### src/rtl/dut_s2mm_packer.sv
`timescale 1ns/1ps
// Packs pairs of samples into 32-bit AXI-Stream beats framed by tlast, buffered in a FWFT FIFO.
// Optional counter test-pattern source is compiled in when PACKER_TESTPAT_EN is defined.
module dut_s2mm_packer #(
  parameter int SAMPLE_W   = 16,
  parameter int PKT_BEATS  = 256,
  parameter int FIFO_DEPTH = 64
) (
  input  logic                  clk,
  input  logic                  rst_n,
  input  logic                  enable,
  input  logic [SAMPLE_W-1:0]   s_data,
  input  logic                  s_valid,
`ifdef PACKER_TESTPAT_EN
  input  logic                  testpat_sel,
`endif
  output logic [2*SAMPLE_W-1:0] m_axis_tdata,
  output logic [3:0]            m_axis_tkeep,
  output logic                  m_axis_tlast,
  output logic                  m_axis_tvalid,
  input  logic                  m_axis_tready,
  output logic [31:0]           drop_cnt,
  output logic [31:0]           pkt_cnt,
  output logic                  overflow,
  output logic                  busy
);

  localparam int DATA_W = 2 * SAMPLE_W;
  localparam int ENT_W  = DATA_W + 5;
  localparam int PTR_W  = $clog2(FIFO_DEPTH);
  localparam int CNT_W  = PTR_W + 1;
  localparam int BEAT_W = 16;

  typedef enum logic [1:0] {IDLE, RUN, FLUSH_A, FLUSH_B} state_t;

  state_t              state_reg;
  logic [SAMPLE_W-1:0] low_reg;
  logic                half_reg;
  logic [BEAT_W-1:0]   beat_cnt_reg;
  logic                stage_valid_reg;
  logic [ENT_W-1:0]    stage_ent_reg;
  logic [PTR_W-1:0]    wr_ptr_reg;
  logic [PTR_W-1:0]    rd_ptr_reg;
  logic [CNT_W-1:0]    count_reg;
  logic                out_valid_reg;
  logic [ENT_W-1:0]    out_ent_reg;
  logic [31:0]         drop_cnt_reg;
  logic [31:0]         pkt_cnt_reg;
  logic                overflow_reg;
  logic [ENT_W-1:0]    mem [FIFO_DEPTH];

  logic [SAMPLE_W-1:0] sample_in;
  logic                accept;
  logic                last_flag;
  logic [ENT_W-1:0]    formed_ent;
  logic                full;
  logic                pop;
  logic                push_req;
  logic [ENT_W-1:0]    push_ent;
  logic                push;
  logic                drop;
  logic                mem_has_data;
  logic                mem_load;

`ifdef PACKER_TESTPAT_EN
  logic [15:0] tp_cnt_reg;
  assign sample_in = testpat_sel ? SAMPLE_W'(tp_cnt_reg) : s_data;
`else
  assign sample_in = s_data;
`endif

  assign accept     = (state_reg == RUN) && enable && s_valid;
  assign last_flag  = (beat_cnt_reg == BEAT_W'(PKT_BEATS - 1));
  assign formed_ent = {last_flag, 4'hF, sample_in, low_reg};
  assign full       = (count_reg == CNT_W'(FIFO_DEPTH));
  assign pop        = out_valid_reg && m_axis_tready;

  // count_reg includes the output register, so the memory holds count minus that entry.
  assign mem_has_data = (count_reg != {{(CNT_W-1){1'b0}}, out_valid_reg});
  assign mem_load     = (!out_valid_reg || pop) && mem_has_data;

  always_comb begin
    push_req = 1'b0;
    push_ent = stage_ent_reg;
    case (state_reg)
      RUN:     push_req = accept && half_reg && stage_valid_reg;
      FLUSH_A: begin
        push_req = stage_valid_reg;
        push_ent = {stage_ent_reg[ENT_W-1] | ~half_reg, stage_ent_reg[ENT_W-2:0]};
      end
      FLUSH_B: begin
        push_req = 1'b1;
        push_ent = {1'b1, 4'h3, {SAMPLE_W{1'b0}}, low_reg};
      end
      default: ;
    endcase
  end

  // Flush pushes stall instead of dropping, so only RUN can lose a beat.
  assign push = push_req && !full;
  assign drop = push_req && full && (state_reg == RUN);

  always_ff @(posedge clk) begin
    if (push) mem[wr_ptr_reg] <= push_ent;
  end

  always_ff @(posedge clk) begin
    if (!rst_n) begin
      state_reg       <= IDLE;
      low_reg         <= '0;
      half_reg        <= 1'b0;
      beat_cnt_reg    <= '0;
      stage_valid_reg <= 1'b0;
      stage_ent_reg   <= '0;
      wr_ptr_reg      <= '0;
      rd_ptr_reg      <= '0;
      count_reg       <= '0;
      out_valid_reg   <= 1'b0;
      out_ent_reg     <= '0;
      drop_cnt_reg    <= '0;
      pkt_cnt_reg     <= '0;
      overflow_reg    <= 1'b0;
`ifdef PACKER_TESTPAT_EN
      tp_cnt_reg      <= '0;
`endif
    end else begin
      case (state_reg)
        IDLE: begin
          if (enable) state_reg <= RUN;
`ifdef PACKER_TESTPAT_EN
          tp_cnt_reg <= '0;
`endif
        end
        RUN: begin
          if (!enable) begin
            state_reg <= FLUSH_A;
          end else if (accept) begin
`ifdef PACKER_TESTPAT_EN
            tp_cnt_reg <= tp_cnt_reg + 16'd1;
`endif
            if (!half_reg) begin
              low_reg  <= sample_in;
              half_reg <= 1'b1;
            end else begin
              stage_ent_reg   <= formed_ent;
              stage_valid_reg <= 1'b1;
              half_reg        <= 1'b0;
              beat_cnt_reg    <= last_flag ? '0 : beat_cnt_reg + BEAT_W'(1);
            end
          end
        end
        FLUSH_A: begin
          if (!stage_valid_reg || !full) begin
            stage_valid_reg <= 1'b0;
            if (half_reg) begin
              state_reg <= FLUSH_B;
            end else begin
              state_reg    <= IDLE;
              beat_cnt_reg <= '0;
            end
          end
        end
        FLUSH_B: begin
          if (!full) begin
            state_reg    <= IDLE;
            half_reg     <= 1'b0;
            beat_cnt_reg <= '0;
          end
        end
        default: state_reg <= IDLE;
      endcase

      if (push) wr_ptr_reg <= wr_ptr_reg + PTR_W'(1);
      count_reg <= count_reg + CNT_W'(push) - CNT_W'(pop);

      if (mem_load) begin
        out_ent_reg   <= mem[rd_ptr_reg];
        out_valid_reg <= 1'b1;
        rd_ptr_reg    <= rd_ptr_reg + PTR_W'(1);
      end else if (pop) begin
        out_valid_reg <= 1'b0;
      end

      if (drop) begin
        overflow_reg <= 1'b1;
        if (drop_cnt_reg != 32'hFFFF_FFFF) drop_cnt_reg <= drop_cnt_reg + 32'd1;
      end
      if (pop && out_ent_reg[ENT_W-1]) pkt_cnt_reg <= pkt_cnt_reg + 32'd1;
    end
  end

  assign m_axis_tdata  = out_ent_reg[DATA_W-1:0];
  assign m_axis_tkeep  = out_ent_reg[DATA_W+3:DATA_W];
  assign m_axis_tlast  = out_ent_reg[ENT_W-1];
  assign m_axis_tvalid = out_valid_reg;
  assign drop_cnt      = drop_cnt_reg;
  assign pkt_cnt       = pkt_cnt_reg;
  assign overflow      = overflow_reg;
  assign busy          = (state_reg != IDLE) || (count_reg != '0);

endmodule

### config.mk
export PLATFORM = ihp-sg13g2
export DESIGN_NAME = dut_s2mm_packer
export DESIGN_NICKNAME = d
export VERILOG_FILES = /design/src/rtl/dut_s2mm_packer.sv
export SDC_FILE = /design/constraint.sdc
export NUM_CORES = 2
export LEC_CHECK = 0
export ABC_AREA = 0
export BUFFER_PORTS_ARGS = -buffer_cell sg13g2_buf_4
export CORE_ASPECT_RATIO = 0.75
export CORE_MARGIN = 35
export CORE_UTILIZATION = 44
export DETAILED_ROUTE_END_ITERATION = 16
export MAX_ROUTING_LAYER = Metal4
export SLEW_MARGIN = 40
export SYNTH_ARGS = -nofsm -noshare
export SYNTH_HDL_FRONTEND = slang
export SYNTH_SLANG_ARGS = --single-unit
export TNS_END_PERCENT = 50
### constraint.sdc
create_clock -name clk -period 2.1 [get_ports clk]
set_input_delay 0.21 -clock clk [delete_from_list [all_inputs] [get_ports clk]]
set_output_delay 0.21 -clock clk [all_outputs]
set_load 0.01 [all_outputs]
==> results.json <==
{
  "first_global_vias": 87340,
  "leakage_uw": 15.8,
  "wl_per_cell_um": 34.3,
  "drc": 0,
  "syn_to_final_growth_pct": 18.8,
  "synth-seq-cells": 2430,
  "tightest_slew_ns": 0.699,
  "core-area_sq_um": 478000,
  "fanout_violations": 0,
  "hold_path_class": "reg2reg",
  "peakVddDrop_v": 0.0345,
  "yosysWarnings": 1,
  "avgSynthCellArea_sq_um": 20.2,
  "nNetsFinal": 14283,
  "cts_root_buf": "buf_16",
  "endpoint": "out_ent_reg[21]",
  "register_area_sq_um": 119000,
  "final.setup.tns_ns": 0,
  "wl_metal2_mm": 223,
  "num_vias": 84532,
  "max_freq_mhz": 477,
  "netlist_top_cells_area": "dfrbpq_1 56%, o21ai_1 11%, nand2_1 8.5%",
  "port_buffers": 124,
  "fin_crit_sh_pct": 99.9,
  "overflow": 0,
  "cts_max_level": 6,
  "slew_headroom_pct": 72.1,
  "final-setup-viol-count": 0,
  "crit_type": "reg2reg",
  "startpoint_type": "register",
  "rrSetupSlack_ns": 0.003,
  "rr_endpoint": "out_ent_reg[21]",
  "antenna_found_initial": 3,
  "routed_wl_mm": 490,
  "seq_power_share_pct": 51.8,
  "switching_power_uw": 21900,
  "finalWeightedCongestion": 0.592,
  "final_common_cell": "o21ai_1",
  "synthDistinctLibCells": 39,
  "internal_power_uw": 100000,
  "drv_cap": 0,
  "die_w_um": 870,
  "diodes": 0,
  "power.share.switching_pct": 18.0,
  "netlist_instances": 10493,
  "cts_buffers": 377,
  "yosysSeqAreaShare_pct": 56.3,
  "whs_ns": 0.279,
  "num_tap_cells": 0,
  "grt_max_degree": 9,
  "r2r-start": "rd_ptr_reg[1]",
  "clockBufferDepth": 4,
  "rows": 158,
  "required_ns": 2.41,
  "powerDensity_nw_per_um2": 486,
  "largest_reg_flops": 2240,
  "fp.dieH_um": 670,
  "drt_iter0_drc": 4182,
  "pin_count": 125,
  "wl_metal3_mm": 254,
  "finClkSkew_ns": 0.0146,
  "synth_top_area_cell": "dfrbpq_1",
  "synthDominantCellAreaShare_pct": 56.3,
  "multiInputGateArea_sq_um": 73500,
  "cts_tree": "built",
  "finalHoldViolCount": 0,
  "grt_pass1_wl_mm": 701,
  "start_util_pct": 44.2,
  "p_comb_share_pct": 14.1,
  "clock-sinks": 2430,
  "dr_wl_metal4_mm": 13.1,
  "worst_setup_path_end_kind": "register",
  "grt.total_usage_pct": 14.2,
  "drt_pass1_iterations": 5,
  "drive_above_1_share_pct": 10.4,
  "clkLatencyLatePin_ns": 0.45,
  "r2r_cells": 11,
  "fin_util_pct": 52.6,
  "final_cell_mix": "2,560 x o21ai_1, 2,482 x nand2_1, 2,430 x tiehi",
  "path_max_fanout": 8,
  "post-route-min-period_ns": 2.10,
  "worstPathArrival_ns": 2.40,
  "dp_hpwl_mm": 385,
  "viasPerCell": 5.92,
  "dieArea_sq_um": 584000,
  "clk_pin_slew_worst_paths_ns": 0.02,
  "antenna_left": 0,
  "rsz0062_at_grt": "yes",
  "p_clk_share_pct": 34.2,
  "syn_area_sq_um": 211000,
  "startpoint": "rd_ptr_reg[1]",
  "outcome": "completed",
  "nFillCells": 25631,
  "slew_viol_final": 0
}
layout make-up:
type                            count  area share, %
Timing Repair Buffer             2132           9.13
Clock inverter                      1        0.00289
Multi-Input combinational cell   6852           29.3
Inverter                           39         0.0867
Sequential cell                  2430           47.4
Clock buffer                      393           7.10
Tie cell                         2430           7.02
worst min-delay path by stage:
stage	from	to	slack [ns]	cells after the start
2_1_floorplan	mem[27][26]	mem[27][26]	0.26	2
3_3_place_gp	mem[23][5]	mem[23][5]	0.27	2
3_5_place_dp	mem[1][20]	mem[1][20]	0.27	2
4_1_cts	s_data[6]	stage_ent_reg[22]	0.17	4
5_1_grt	s_data[8]	stage_ent_reg[24]	0.18	4
6_report	mem[48][29]	mem[48][29]	0.28	2
cell usage after synthesis, drive strengths merged:
master  number
nand3       59
and3        22
and2        62
and4        12
a22oi      143
o21ai     2560
inv         39
a21oi      132
nor3        59
a21o        22
mux4       461
mux2       116
tiehi        1
buf       1171
a221oi      86
nand3b       8
or3          5
nand2     2503
xnor2       43
xor2        44
nand2b     224
or2         22
nand4       30
nor2b       18
nor4        19
nor2       202
dfrbpq    2430
what timing repair did:
item                       4_1_cts  5_1_grt
hold endpoints to repair        41        0
hold buffers                    21        0
setup buffers                    1        2
gates resized for setup         16       44
pin swaps                        7       18
setup endpoints to repair       14       34
cell families (layout without fill, tap and decap cells):
family / count (synthesis) / in the layout / synth area share (%)
AO/OA/AOI/OAI: 2943 / 2943 / 13.0
other: 1 / 2430 / 0.00343
flip-flops: 2430 / 2430 / 56.3
AND/OR/NAND/NOR: 3245 / 3245 / 11.8
buffers and inverters: 1210 / 2565 / 8.96
multiplexers: 577 / 577 / 9.30
XOR/XNOR: 87 / 87 / 0.597
layer usage:
metal	GRT usage, %	share of wire, %	up-vias
Metal1	-	-	43783
Metal2	21.3	45	39191
Metal3	20.0	52	1558
Metal4	0.113	2.7	0
Metal5	-	0	-
power by group through the flow:
stage / clock network [uW] / registers (uW) / logic [uW]
2_1_floorplan: 0 / 63500 / 13100
3_3_place_gp: 0 / 63700 / 16700
3_5_place_dp: 0 / 63700 / 16800
4_1_cts: 41600 / 63200 / 16900
5_1_grt: 43200 / 63100 / 18000
6_report: 41700 / 63100 / 17200
per-stage QoR:
step | area [sq um] | std cells | power (uW) | setup slack, ns
final | 251000 | 14277 | 122000 | 0.00251
after global routing | 251000 | 14277 | 124000 | -0.101
after CTS | 251000 | 14275 | 122000 | -0.0739
after detailed placement | 233000 | 13859 | 80400 | -0.281
after global placement | 233000 | 13858 | 80400 | -0.265
after floorplan | 229000 | 12922 | 76600 | 0.514
critical path, cell delays in order, from the launching register on:
cell      delay [ns]
dfrbpq_2        0.20
buf_8           0.10
buf_8           0.10
nor2b_1         0.10
buf_4           0.13
buf_8           0.12
buf_2           0.12
a22oi_1         0.16
a22oi_1         0.12
o21ai_1         0.56
nor4_2          0.11
nor2_1          0.10
Note: power is estimated with default switching activity, not from simulation.
